## src/rtl/fetch_pkg.sv

```systemverilog
// rtl/fetch_pkg.sv - shared types and widths for the fetch next-PC unit
package fetch_pkg;

    localparam int PC_W = 32;
    localparam logic [PC_W-1:0] INSTR_BYTES_DEF = 32'd4;

    typedef struct packed {
        logic [PC_W-1:0] pc;
        logic [PC_W-1:0] target;
    } pq_entry_t;

endpackage

```

## src/rtl/fetch_pc_unit_pred_queue.sv

```systemverilog
// rtl/fetch_pc_unit_pred_queue.sv - in-order FIFO of taken predictions awaiting resolution
module pred_queue
    import fetch_pkg::*;
#(
    parameter int DEPTH = 4
) (
    input  logic                       clk,
    input  logic                       rst_n,
    input  logic                       push,
    input  pq_entry_t                  push_data,
    input  logic                       pop,
    input  logic                       clear,
    output pq_entry_t                  head,
    output logic [$clog2(DEPTH):0]     count,
    output logic                       full,
    output logic                       empty
);

    localparam int AW = $clog2(DEPTH);
    localparam int CW = AW + 1;

    pq_entry_t         mem_q [DEPTH];
    logic [AW-1:0]     wr_ptr_q, wr_ptr_d;
    logic [AW-1:0]     rd_ptr_q, rd_ptr_d;
    logic [CW-1:0]     count_q, count_d;
    logic              do_push;
    logic              do_pop;

    assign full  = (count_q == CW'(DEPTH));
    assign empty = (count_q == '0);
    assign count = count_q;
    assign head  = mem_q[rd_ptr_q];

    // A push into a full queue is legal only when the head leaves the same cycle.
    assign do_push = push && !clear && (!full || pop);
    assign do_pop  = pop && !clear && !empty;

    always_comb begin
        wr_ptr_d = wr_ptr_q;
        rd_ptr_d = rd_ptr_q;
        count_d  = count_q;
        if (clear) begin
            wr_ptr_d = '0;
            rd_ptr_d = '0;
            count_d  = '0;
        end else begin
            if (do_push) wr_ptr_d = wr_ptr_q + 1'b1;
            if (do_pop)  rd_ptr_d = rd_ptr_q + 1'b1;
            if (do_push && !do_pop)      count_d = count_q + 1'b1;
            else if (do_pop && !do_push) count_d = count_q - 1'b1;
        end
    end

    always_ff @(posedge clk or negedge rst_n) begin
        if (!rst_n) begin
            wr_ptr_q <= '0;
            rd_ptr_q <= '0;
            count_q  <= '0;
        end else begin
            wr_ptr_q <= wr_ptr_d;
            rd_ptr_q <= rd_ptr_d;
            count_q  <= count_d;
        end
    end

    always_ff @(posedge clk) begin
        if (do_push) mem_q[wr_ptr_q] <= push_data;
    end

endmodule

```

## src/rtl/fetch_pc_unit.sv

```systemverilog
// rtl/fetch_pc_unit.sv - fetch next-PC generator with prediction check; FETCH_PERF_CNT_EN adds branch/mispredict counters
module fetch_pc_unit
    import fetch_pkg::*;
#(
    parameter logic [PC_W-1:0] RESET_PC    = 32'h0000_0000,
    parameter int              PQ_DEPTH    = 4,
    parameter logic [PC_W-1:0] INSTR_BYTES = INSTR_BYTES_DEF
) (
    input  logic             clk,
    input  logic             rst_n,
    input  logic             stall,
    output logic [PC_W-1:0]  f_pc,
    output logic             f_valid,
    input  logic [PC_W-1:0]  bp_predict_addr,
    input  logic             bp_predict_valid,
    input  logic             x_resolve,
    input  logic [PC_W-1:0]  x_pc,
    input  logic             x_taken,
    input  logic [PC_W-1:0]  x_target,
    output logic             flush,
    output logic             pq_full
`ifdef FETCH_PERF_CNT_EN
    ,
    output logic [15:0]      perf_branches,
    output logic [15:0]      perf_mispredicts
`endif
);

    localparam int CW = $clog2(PQ_DEPTH) + 1;

    logic [PC_W-1:0] f_pc_q, f_pc_d;
    logic            f_valid_q, f_valid_d;
    logic            flush_q, flush_d;

    pq_entry_t       pq_head;
    pq_entry_t       pq_push_data;
    logic [CW-1:0]   pq_count;
    logic            pq_full_w;
    logic            pq_empty;
    logic            pq_push;
    logic            pq_pop;
    logic            head_hit;
    logic            mispredict;

    pred_queue #(.DEPTH(PQ_DEPTH)) u_pred_queue (
        .clk       (clk),
        .rst_n     (rst_n),
        .push      (pq_push),
        .push_data (pq_push_data),
        .pop       (pq_pop),
        .clear     (mispredict),
        .head      (pq_head),
        .count     (pq_count),
        .full      (pq_full_w),
        .empty     (pq_empty)
    );

    always_comb begin
        head_hit   = !pq_empty && (pq_head.pc == x_pc);
        mispredict = x_resolve && (head_hit ? (!x_taken || (pq_head.target != x_target))
                                            : x_taken);
        pq_pop     = x_resolve && head_hit;

        pq_push             = 1'b0;
        pq_push_data.pc     = f_pc_q;
        pq_push_data.target = bp_predict_addr;
        f_pc_d              = f_pc_q;
        f_valid_d           = f_valid_q;
        flush_d             = mispredict;

        if (mispredict) begin
            f_pc_d    = x_taken ? x_target : (x_pc + INSTR_BYTES);
            f_valid_d = 1'b1;
        end else if (stall) begin
            f_pc_d    = f_pc_q;
        end else if (!f_valid_q) begin
            // First cycle out of reset fetches RESET_PC itself.
            f_valid_d = 1'b1;
        end else if (bp_predict_valid && (!pq_full_w || pq_pop)) begin
            f_pc_d  = bp_predict_addr;
            pq_push = 1'b1;
        end else begin
            f_pc_d = f_pc_q + INSTR_BYTES;
        end
    end

    always_ff @(posedge clk or negedge rst_n) begin
        if (!rst_n) begin
            f_pc_q    <= RESET_PC;
            f_valid_q <= 1'b0;
            flush_q   <= 1'b0;
        end else begin
            f_pc_q    <= f_pc_d;
            f_valid_q <= f_valid_d;
            flush_q   <= flush_d;
        end
    end

    assign f_pc    = f_pc_q;
    assign f_valid = f_valid_q;
    assign flush   = flush_q;
    assign pq_full = (pq_count == CW'(PQ_DEPTH));

`ifdef FETCH_PERF_CNT_EN
    logic [15:0] perf_branches_q, perf_branches_d;
    logic [15:0] perf_mispredicts_q, perf_mispredicts_d;

    always_comb begin
        perf_branches_d    = perf_branches_q;
        perf_mispredicts_d = perf_mispredicts_q;
        if (x_resolve && (perf_branches_q != 16'hFFFF))
            perf_branches_d = perf_branches_q + 16'd1;
        if (mispredict && (perf_mispredicts_q != 16'hFFFF))
            perf_mispredicts_d = perf_mispredicts_q + 16'd1;
    end

    always_ff @(posedge clk or negedge rst_n) begin
        if (!rst_n) begin
            perf_branches_q    <= 16'd0;
            perf_mispredicts_q <= 16'd0;
        end else begin
            perf_branches_q    <= perf_branches_d;
            perf_mispredicts_q <= perf_mispredicts_d;
        end
    end

    assign perf_branches    = perf_branches_q;
    assign perf_mispredicts = perf_mispredicts_q;
`endif

endmodule
```

## config.mk

```make
export PLATFORM = ihp-sg13g2
export DESIGN_NAME = fetch_pc_unit
export DESIGN_NICKNAME = d
export VERILOG_FILES = /design/src/rtl/fetch_pkg.sv /design/src/rtl/fetch_pc_unit_pred_queue.sv /design/src/rtl/fetch_pc_unit.sv
export SDC_FILE = /design/constraint.sdc
export NUM_CORES = 1
export LEC_CHECK = 0
export BUFFER_PORTS_ARGS = -buffer_cell sg13g2_buf_4
export CAP_MARGIN = 10
export CELL_PAD_IN_SITES_DETAIL_PLACEMENT = 1
export CELL_PAD_IN_SITES_GLOBAL_PLACEMENT = 1
export CORE_MARGIN = 25
export CORE_UTILIZATION = 44
export CTS_BUF_LIST = sg13g2_buf_16
export DETAILED_ROUTE_END_ITERATION = 10
export GPL_ROUTABILITY_DRIVEN = 0
export GPL_TIMING_DRIVEN = 0
export PLACE_DENSITY = 0.84
export SKIP_CTS_REPAIR_TIMING = 1
export SLEW_MARGIN = 5
export SYNTH_ARGS = -nofsm -noshare
export SYNTH_HDL_FRONTEND = slang
export SYNTH_SLANG_ARGS = --single-unit
```

## constraint.sdc

```tcl
create_clock -name clk -period 6.1 [get_ports clk]
set_input_delay 1.22 -clock clk [delete_from_list [all_inputs] [get_ports clk]]
set_output_delay 1.22 -clock clk [all_outputs]
set_load 0.005 [all_outputs]
```

==> reports/results.ini, run 1 <==
[clock_tree]
cts_buffer_depth = 3
cts_sinks = 297
clk_latency_ns = 0.27
path_clk_slew_ns = 0.02
cts_made_buffers = 47
cts_tree = done
clockRootBuffer = buf_16
cts_max_level = 3

[floorplanning]
n_tap_cell = 0
row_count = 71
die_h_um = 322
coreArea_um2 = 72800
die-area_um2 = 104000
initial_core_util = 0.446
pin_count = 137
chipWidth_um = 322

[placed_design]
dp_hpwl_um = 80400
pre_cts_slack_ns = 0.729
portBuffers = 81

[sta]
min_period_over_period = 0.878
fmax_mhz = 187
setup_slack_ns = 0.745
hold_viol = 0
drv_slew = 0
slew_headroom = 0.681
tns_ns = 0
setup_viol = 0
finClkSkew_ns = 0.00956
rsz0062_at_grt = no
final.min_clock_period_ns = 5.35
tightest_slew_ns = 0.800
drv_fanout = 0

[setup_path]
crit_required_ns = 6.25
cp-end-kind = register
arrival_ns = 5.50
start_kind = register
path_class = register to register
critical_path.startpoint = u_pred_queue.rd_ptr_q[0]
worstPathMaxFanout = 8
r2r-start = u_pred_queue.rd_ptr_q[0]

[final_layout]
multi_input_area_um2 = 14600
mostFrequentLayoutCells = mux2_1, dfrbpq_1, tiehi, buf_1, buf_4
final_common_cell = mux2_1
antenna_cells = 0
register_area_um2 = 14500
num-fill-cells = 4532
final_util = 0.530
final_nets = 2193
post_route_cells_drive_above_1_share = 0.105
syn_to_final_growth_pct = 18.8

[pwr]
p_leak_nw = 2230
p_per_area_nw_per_um2 = 202
swShare = 0.237
power.share.combinational = 0.245
vdd_drop_max_mv = 6.08
internal-power_w = 0.00595
share_clk_of_total_power = 0.233
seqPwrFrac = 0.522
power.switching_w = 0.00185

[logic_synthesis]
syn-cell-area_um2 = 32500
synthTopCellsByArea = dfrbpq_1, mux2_1, mux4_1
synthCells = 1593
ys_seq_elements = 297
yosys_warnings = 1
synth_top_area_frac = 0.448
synth_top_cell_by_area = dfrbpq_1
yosysUniqueCellTypes = 38
synth_seq_area_share = 0.448
avgSynthCellArea_um2 = 20.4

[routing]
viasPerCell = 6.91
drt_iter0_markers = 1223
route.detailed.drc = 0
vias = 14500
drt_wl_total_um = 97800
firstDrtPassIters = 4
post_drt_wl_per_cell_um = 46.7
final_antenna_net_count = 0

[status]
status = complete, no violations

[worst_hold_path]
hold_path.class = register to register
min_from = u_pred_queue.mem_q[0][11]

[global_route]
track_usage = 0.121
grt_pass1_wl_um = 135000
grt_overflow_total = 0
grt_pass1_vias = 14700
antenna_found_initial = 0
grt_max_degree = 9

[flow_run]
drv_cap = 0

-- state kept, by name, summed over array words and instances (netlist names) --
register / cells
u_pred_queue.wr_ptr_q: 2
u_pred_queue.mem_q: 256
flush: 1
u_pred_queue.rd_ptr_q: 2
u_pred_queue.count: 3
f_pc: 32
f_valid: 1
-- synthesized netlist by cell type, drive strengths merged --
cell type    n
and3         7
a21o        22
nand2       70
nand2b      19
or4          7
xor2         9
nand3b      10
nand3       35
buf        207
o21ai       63
nor4        29
tiehi        1
dfrbpq     297
inv         59
nand4       37
mux4        45
a21oi       32
nor3        52
xnor2       77
and4        17
or3          7
or2         10
mux2       339
a22oi       23
nor2        68
a221oi      23
and2        20
nor2b        8
-- per-layer routing --
layer | GRT usage | routed length, um | vias to the layer above
Metal1 | - | - | 6672
Metal2 | 0.297 | 48100 | 6987
Metal3 | 0.186 | 41400 | 769
Metal4 | 0.0134 | 7720 | 25
Metal5 | 0.00186 | 632 | -
-- worst max-delay path, stage by stage, from the launching register on --
cell      delay [ns]
dfrbpq_1        0.23
buf_16          0.12
buf_16          0.07
buf_1           0.48
buf_16          0.21
buf_1           0.39
mux4_1          0.36
xnor2_1         0.14
nand4_1         0.23
nor3_2          0.18
nand3b_1        0.13
nor4_2          0.18
nand2_2         0.11
nand2_2         0.07
buf_16          0.09
buf_1           0.40
inv_16          0.08
nor4_2          0.22
buf_16          0.14
buf_1           0.60
buf_16          0.23
buf_1           0.28
mux2_1          0.24
-- final cells by class --
class | instances | area share
inverter | 59 | 0.00912
sequential | 297 | 0.377
multi-input combinational | 1029 | 0.379
tie | 256 | 0.0481
clock buffer | 50 | 0.0587
clock inverter | 1 | 0.000141
timing repair buffer | 194 | 0.0517
buffer | 207 | 0.0765
-- path summary, 6_finish.rpt --
| path | slack (ns) | depth (start not counted) | to |
|---|---|---|---|
| min in group asynchronous | 1.47 | 2 | f_pc[18] |
| min reg2reg | 0.32 | 1 | u_pred_queue.mem_q[0][11] |
| max reg2reg | 0.75 | 22 | u_pred_queue.mem_q[0][3] |
| max in group asynchronous | 3.96 | 4 | f_pc[9] |
| max | 0.75 | 22 | u_pred_queue.mem_q[0][3] |
| min | 0.32 | 1 | u_pred_queue.mem_q[0][11] |
-- cell families after synthesis --
logic type | Yosys count | synth area share
xor gates and xnor gates | 86 | 0.0384
buffers and inverters | 266 | 0.102
AOI/OAI and AO/OA | 163 | 0.0533
muxes | 384 | 0.242
DFF | 297 | 0.448
other | 1 | 0.000223
and+or+nand+nor | 396 | 0.116
-- power by group through the flow --
stage	clock (W)	sequential [W]	combinational, W
floorplan	0	0.00395	0.00127
global placement	0	0.00404	0.00172
detailed placement	0	0.00409	0.00186
CTS	0.00181	0.00407	0.00188
finish	0.00182	0.00408	0.00191
global route	0.00188	0.00413	0.00204
-- stage by stage --
| step | hold WS, ns | total power (W) | cells | instance area, um^2 |
|---|---|---|---|---|
| 2_1_floorplan | 0.299 | 0.00522 | 1848 | 34300 |
| 3_3_place_gp | 0.308 | 0.00576 | 1929 | 35500 |
| 3_5_place_dp | 0.309 | 0.00595 | 2042 | 36300 |
| 4_1_cts | 0.318 | 0.00777 | 2093 | 38600 |
| 5_1_grt | 0.321 | 0.00805 | 2093 | 38600 |
| 6_report | 0.316 | 0.00781 | 2093 | 38600 |
(Power assumes the default switching activity.)
==> inputs of run 2 (changes only) <==
--- a/config.mk
+++ b/config.mk
@@ -7,15 +7,15 @@
 export LEC_CHECK = 0
 export BUFFER_PORTS_ARGS = -buffer_cell sg13g2_buf_4
 export CAP_MARGIN = 10
-export CELL_PAD_IN_SITES_DETAIL_PLACEMENT = 1
-export CELL_PAD_IN_SITES_GLOBAL_PLACEMENT = 1
+export CELL_PAD_IN_SITES_DETAIL_PLACEMENT = 2
+export CELL_PAD_IN_SITES_GLOBAL_PLACEMENT = 2
 export CORE_MARGIN = 25
 export CORE_UTILIZATION = 44
 export CTS_BUF_LIST = sg13g2_buf_16
 export DETAILED_ROUTE_END_ITERATION = 10
 export GPL_ROUTABILITY_DRIVEN = 0
 export GPL_TIMING_DRIVEN = 0
-export PLACE_DENSITY = 0.84
+export PLACE_DENSITY = 0.94
 export SKIP_CTS_REPAIR_TIMING = 1
 export SLEW_MARGIN = 5
 export SYNTH_ARGS = -nofsm -noshare
==> run 2 against run 1 <==
Sequential power about the same. Largest cell class unchanged. Die area unchanged. Highest routed layer unchanged. Clock skew increased by 0.0017 ns. Largest power group unchanged.
==> reports/results.ini, run 2 (synthesis gave the netlist of run 1 again) <==
[status]
status = complete, no violations

[routing]
viasPerCell = 7.14  ; +3.4%
post_drt_wl_per_cell_um = 52.1  ; +11%
route.detailed.drc = 0  ; unchanged
wl_metal3_um = 45600  ; +10%
wl_metal4_um = 7690  ; -0.47%
firstDrtPassIters = 5  ; +1
final_antenna_net_count = 0  ; unchanged
vias = 14900  ; +3.4%
drt_iter0_markers = 1263  ; +3.3%
drt_wl_total_um = 109000  ; +11%
wl_metal2_um = 55700  ; +16%

[worst_hold_path]
hold_path.class = register to register
hold_end = u_pred_queue.mem_q[1][55]
hold_depth = 1  ; unchanged
min_from = u_pred_queue.mem_q[1][55]

[final_layout]
final_nets = 2194  ; +0.046%
largest_register_ffs = 256  ; unchanged
top_register = u_pred_queue.mem_q
post_route_cells_drive_above_1_share = 0.105  ; about the same
final_util = 0.531  ; about the same
stdcell_count = 2094  ; +0.048%
syn_to_final_growth_pct = 18.9  ; about the same
final_common_cell = mux2_1
mostFrequentLayoutCells = mux2_1, dfrbpq_1, tiehi, buf_1, buf_4
final_area_um2 = 38600  ; about the same
antenna_cells = 0  ; unchanged

[floorplanning]
coreArea_um2 = 72800  ; unchanged
chipWidth_um = 322  ; unchanged
die_h_um = 322  ; unchanged
pin_count = 137  ; unchanged
n_tap_cell = 0  ; unchanged
die-area_um2 = 104000  ; unchanged
initial_core_util = 0.446  ; unchanged
row_count = 71  ; unchanged

[setup_path]
cp-end-kind = register
slowest_stage = buf_1
rr_worst_depth = 22  ; unchanged
crit_required_ns = 6.25  ; about the same
cpLargestDelayFamily = buffers and inverters
path_buf_inv = 14  ; +2
slowest_delay_ns = 0.57  ; -0.03 ns
start_kind = register
reg2reg_slack_ns = 0.69  ; -0.06 ns
crit_top_cell = buf_1
r2r-start = u_pred_queue.rd_ptr_q[1]
path_class = register to register
r2r-end = u_pred_queue.mem_q[0][21]
path_cells = buf_16 -> buf_8 -> buf_1 -> buf_8 -> buf_1 -> buf_4 -> buf_1 -> mux4_1 -> xnor2_1 -> nand4_1 -> nor4_2 -> nand2_2 -> nand2_2 -> buf_16 -> buf_1 -> inv_16 -> nor4_2 -> buf_16 -> buf_1 -> buf_16 -> buf_1 -> mux2_1
worstPathMaxFanout = 8  ; unchanged
arrival_ns = 5.57  ; +0.07 ns

[sta]
finClkSkew_ns = 0.0113  ; +0.00172 ns
setup_viol = 0  ; unchanged
drv_slew = 0  ; unchanged
tightest_slew_ns = 0.761  ; -0.0393 ns
rsz0062_at_grt = no
min_period_over_period = 0.887  ; +0.00961
fmax_mhz = 185  ; -1.1%
hold_viol = 0  ; unchanged
final.min_clock_period_ns = 5.41  ; +0.0586 ns
slew_headroom = 0.697  ; +0.0157
tns_ns = 0  ; unchanged
drv_fanout = 0  ; unchanged

[global_route]
grt_pass1_vias = 15400  ; +5.3%
antenna_found_initial = 0  ; unchanged
grt_max_degree = 9  ; unchanged
track_usage = 0.137  ; +0.0152
grt_overflow_total = 0  ; unchanged
grt_pass1_wl_um = 151000  ; +12%

[clock_tree]
cts_tree = done
path_clk_slew_ns = 0.02  ; about the same
clockRootBuffer = buf_16
cts_max_level = 3  ; unchanged
cts_buffer_depth = 3  ; unchanged
clk_latency_ns = 0.28  ; about the same
cts_sinks = 297  ; unchanged
cts_made_buffers = 47  ; unchanged

[placed_design]
portBuffers = 81  ; unchanged
numPlacedInstances = 2043  ; +0.049%
placed_cell_area_um2 = 36300  ; about the same
dp_hpwl_um = 86500  ; +7.6%

[pwr]
totalPowerFinal_w = 0.00793  ; +1.5%
vdd_drop_max_mv = 8.85  ; +45%
p_per_area_nw_per_um2 = 205  ; +1.5%
p_leak_nw = 2390  ; +7.3%

[flow_run]
drv_cap = 0  ; unchanged

-- run 2: worst max path at each step --
stage                             start                        end  slack, ns  cells after the start
4_1_cts        u_pred_queue.rd_ptr_q[0]  u_pred_queue.mem_q[0][27]       0.72                     22
3_5_place_dp   u_pred_queue.rd_ptr_q[0]   u_pred_queue.mem_q[0][7]       0.78                     22
5_1_grt        u_pred_queue.rd_ptr_q[1]  u_pred_queue.mem_q[0][27]       0.44                     22
6_report       u_pred_queue.rd_ptr_q[1]  u_pred_queue.mem_q[0][21]       0.69                     22
2_1_floorplan                  x_pc[12]  u_pred_queue.mem_q[2][40]       3.07                     16
3_3_place_gp                   x_pc[13]   u_pred_queue.mem_q[0][7]       2.60                     14
-- run 2: cell type report --
| class | count | area, um^2 |
|---|---|---|
| Buffer | 207 | 2950 |
| Clock buffer | 50 | 2270 |
| Clock inverter | 1 | 5.44 |
| Fill cell | 4214 | 34200 |
| Inverter | 59 | 352 |
| Multi-Input combinational cell | 1029 | 14600 |
| Sequential cell | 297 | 14500 |
| Tie cell | 256 | 1860 |
| Timing Repair Buffer | 195 | 2000 |
-- run 2: per-layer routing --
metal | track usage | vias to the layer above | share of wire
Metal5 | 0 | - | 0.00014
Metal1 | - | 6674 | -
Metal3 | 0.206 | 710 | 0.42
Metal2 | 0.341 | 7555 | 0.51
Metal4 | 0.0148 | 6 | 0.070
-- run 2: per-stage QoR --
step,setup WS (ns),hold slack [ns]
detailed placement,0.783,0.311
finish,0.686,0.317
CTS,0.717,0.320
global placement,2.60,0.308
floorplan,3.07,0.299
global route,0.441,0.324
-- run 2: power breakdown --
part / internal [W] / switching [W] / total, W
clock: 0.00119 / 0.000641 / 0.00184
combinational: 0.00100 / 0.000976 / 0.00198
sequential: 0.00376 / 0.000355 / 0.00411
total: 0.00595 / 0.00197 / 0.00793
==> inputs of run 3 (changes only) <==
--- a/config.mk
+++ b/config.mk
@@ -5,17 +5,18 @@
 export SDC_FILE = /design/constraint.sdc
 export NUM_CORES = 1
 export LEC_CHECK = 0
+export ABC_AREA = 1
 export BUFFER_PORTS_ARGS = -buffer_cell sg13g2_buf_4
 export CAP_MARGIN = 10
 export CELL_PAD_IN_SITES_DETAIL_PLACEMENT = 2
 export CELL_PAD_IN_SITES_GLOBAL_PLACEMENT = 2
 export CORE_MARGIN = 25
-export CORE_UTILIZATION = 44
+export CORE_UTILIZATION = 35
 export CTS_BUF_LIST = sg13g2_buf_16
 export DETAILED_ROUTE_END_ITERATION = 10
 export GPL_ROUTABILITY_DRIVEN = 0
 export GPL_TIMING_DRIVEN = 0
-export PLACE_DENSITY = 0.94
+export PLACE_DENSITY = 0.9
 export SKIP_CTS_REPAIR_TIMING = 1
 export SLEW_MARGIN = 5
 export SYNTH_ARGS = -nofsm -noshare
==> constraint.sdc (replaced) <==
create_clock -name clk -period 4.5 [get_ports clk]
set_input_delay 0.9 -clock clk [delete_from_list [all_inputs] [get_ports clk]]
set_output_delay 0.9 -clock clk [all_outputs]
set_load 0.005 [all_outputs]
==> run 3 against run 2 <==
Sequential cell count stayed put. Critical path type unchanged. Critical endpoint is now f_pc[29]. Register-to-register slack worse by 0.56 ns. Combinational power is 19% higher. First-iteration DRC count is 20% higher. Highest routed layer unchanged. Cell count is 24% higher. Via count is 14% higher. Cell area is 5.6% lower. Sequential power is 35% higher. Maximum frequency is 24% higher. Clock skew is 0.0033 ns higher.
==> reports/results.ini, run 3 <==
[clock_tree]
clk_latency_ns = 0.28  ; about the same
clockRootBuffer = buf_16
cts_sinks = 297  ; unchanged
cts_buffer_depth = 3  ; unchanged
cts_tree = done
path_clk_slew_ns = 0.03  ; about the same
cts_made_buffers = 47  ; unchanged
cts_max_level = 3  ; unchanged

[global_route]
antenna_found_initial = 0  ; unchanged
grt_pass1_vias = 17200  ; +12%
grt_max_degree = 9  ; unchanged
grt_overflow_total = 0  ; unchanged
track_usage = 0.129  ; -0.00799
grt_pass1_wl_um = 161000  ; +6.5%

[final_layout]
multi_input_area_um2 = 11900  ; -19%
antenna_cells = 0  ; unchanged
final_util = 0.441  ; -0.0899
syn_to_final_growth_pct = 24.8
final_nets = 2692  ; +23%
mostFrequentLayoutCells = o21ai_1, nand2_1, dfrbpq_1, tiehi, inv_1
num-fill-cells = 5555  ; +32%
top_register = u_pred_queue.mem_q
post_route_cells_drive_above_1_share = 0.149  ; +0.0447
final_common_cell = o21ai_1
largest_register_ffs = 256  ; unchanged
register_area_um2 = 14500  ; unchanged

[logic_synthesis]
netlist_top_cells_count = o21ai_1, nand2_1, dfrbpq_1
synth_top_area_frac = 0.498  ; +0.0502
ys_seq_elements = 297  ; unchanged
yosysMostFrequentCell = o21ai_1
yosysUniqueCellTypes = 31  ; -18%
avgSynthCellArea_um2 = 14.4  ; -30%
yosys_warnings = 1  ; unchanged
synth_seq_area_share = 0.498  ; +0.0502
syn-cell-area_um2 = 29200  ; -10%
synthTopCellsByArea = dfrbpq_1, o21ai_1, nand2_1
synth-main-ff-cell = dfrbpq_1
synthCells = 2032  ; +28%
synth_top_cell_by_area = dfrbpq_1

[sta]
hold_viol = 0  ; unchanged
setup_viol = 0  ; unchanged
tightest_slew_ns = 0.410  ; -0.351 ns
drv_slew = 0  ; unchanged
drv_fanout = 0  ; unchanged
min_period_over_period = 0.972  ; +0.0845
fmax_mhz = 229  ; +24%
setup_slack_ns = 0.126  ; -0.560 ns
slew_headroom = 0.837  ; +0.140
finClkSkew_ns = 0.0146  ; +0.00329 ns
final.min_clock_period_ns = 4.37  ; -1.04 ns

[floorplanning]
initial_core_util = 0.353  ; -0.0933
row_count = 76  ; +7.0%
coreArea_um2 = 82700  ; +14%
die-area_um2 = 115000  ; +11%
pin_count = 137  ; unchanged
n_tap_cell = 0  ; unchanged
die_h_um = 339  ; +5.3%
chipWidth_um = 339  ; +5.3%

[setup_path]
reg2reg_slack_ns = 0.13  ; -0.56 ns
start_kind = register
cp-end-kind = register
path_buf_inv = 18  ; +4
arrival_ns = 4.52  ; -1.05 ns
crit_top_cell = buf_2
worstPathMaxFanout = 8  ; unchanged
slowest_stage = buf_1
slowest_delay_ns = 0.26  ; -0.31 ns
crit_required_ns = 4.64  ; -1.61 ns
path_class = register to register
cpLargestDelayFamily = buffers and inverters

[pwr]
p_per_area_nw_per_um2 = 285  ; +39%
vdd_drop_max_mv = 9.08  ; +2.6%
p_leak_nw = 3040  ; +27%

[placed_design]
dp_hpwl_um = 94200  ; +8.9%
portBuffers = 124  ; +53%
pre_cts_slack_ns = -1.15  ; -1.93 ns

[routing]
wl_metal3_um = 47700  ; +4.5%
wl_metal4_um = 10500  ; +37%
viasPerCell = 6.59  ; -7.7%
final_antenna_net_count = 0  ; unchanged
post_drt_wl_per_cell_um = 45.0  ; -14%
drt_iter0_markers = 1516  ; +20%
wl_metal2_um = 58000  ; +4.0%
vias = 17100  ; +14%
drt_wl_total_um = 117000  ; +6.9%
firstDrtPassIters = 5  ; unchanged
route.detailed.drc = 0  ; unchanged

[flow_run]
drv_cap = 0  ; unchanged

[worst_hold_path]
hold_path.class = register to register

[status]
status = complete, no violations

-- run 3: cell count changes after synthesis, moves of 50 or more --
cell / previous run / this run
buf_2: 19 / 69
inv_1: 57 / 220
buf_1: 135 / 56
mux2_1: 339 / 0
a21oi_1: 31 / 211
o21ai_1: 63 / 421
nand2_1: 67 / 410
-- run 3: where the power goes --
part	total, W	switching (W)	internal [W]
clock network	0.00250	0.000879	0.00162
logic	0.00235	0.00155	0.000805
registers	0.00554	0.000449	0.00510
total	0.0104	0.00288	0.00752
-- run 3: area by class of cell --
cell class	count	area share
Clock inverter	1	0.000149
Multi-Input combinational cell	1352	0.326
Timing Repair Buffer	254	0.0840
Tie cell	256	0.0510
Sequential cell	297	0.399
Buffer	159	0.0436
Inverter	223	0.0336
Clock buffer	50	0.0622
-- run 3: worst register-to-register path: cells and delay by family (launching register included) --
kind / cells / stage delay [ns]
xor gates and xnor gates: 1 / 0.15
and+or+nand+nor: 5 / 0.67
buffers and inverters: 18 / 2.76
AOI/OAI and AO/OA: 4 / 0.47
DFF: 1 / 0.19
-- run 3: logic make-up after synthesis --
family                 share of synthesized area
AO/OA/AOI/OAI                              0.213
XOR/XNOR                                  0.0189
buffers and inverters                     0.0953
flip-flops                                 0.498
other                                   0.000248
AND/OR/NAND/NOR                            0.175
-- run 3: metrics by stage --
step / setup TNS [ns] / instance area, um^2 / hold WS [ns] / instances / total power, W
floorplan: 0 / 31100 / 0.264 / 2287 / 0.00669
global placement: 0 / 32900 / 0.276 / 2411 / 0.00747
detailed placement: -274.82 / 33800 / 0.281 / 2539 / 0.00774
CTS: -286.49 / 36100 / 0.291 / 2590 / 0.0103
global route: -0.546 / 36500 / 0.305 / 2592 / 0.0107
finish: 0 / 36500 / 0.288 / 2592 / 0.0104
-- run 3: layer usage --
metal | share of wire | GRT usage
Metal3 | 0.41 | 0.190
Metal4 | 0.090 | 0.0259
Metal2 | 0.50 | 0.313
Metal5 | 0.0033 | 0
-- run 3: worst paths after layout --
path                       depth (start not counted)                  endpoint                startpoint
setup / recovery                                  28                  f_pc[29]  u_pred_queue.rd_ptr_q[0]
hold / removal                                     2  u_pred_queue.mem_q[2][0]  u_pred_queue.mem_q[2][0]
setup reg to reg                                  28                  f_pc[29]  u_pred_queue.rd_ptr_q[0]
hold reg to reg                                    2  u_pred_queue.mem_q[2][0]  u_pred_queue.mem_q[2][0]
max in group asynchronous                          4                  f_pc[10]                     rst_n
min in group asynchronous                          2                  f_pc[26]                     rst_n
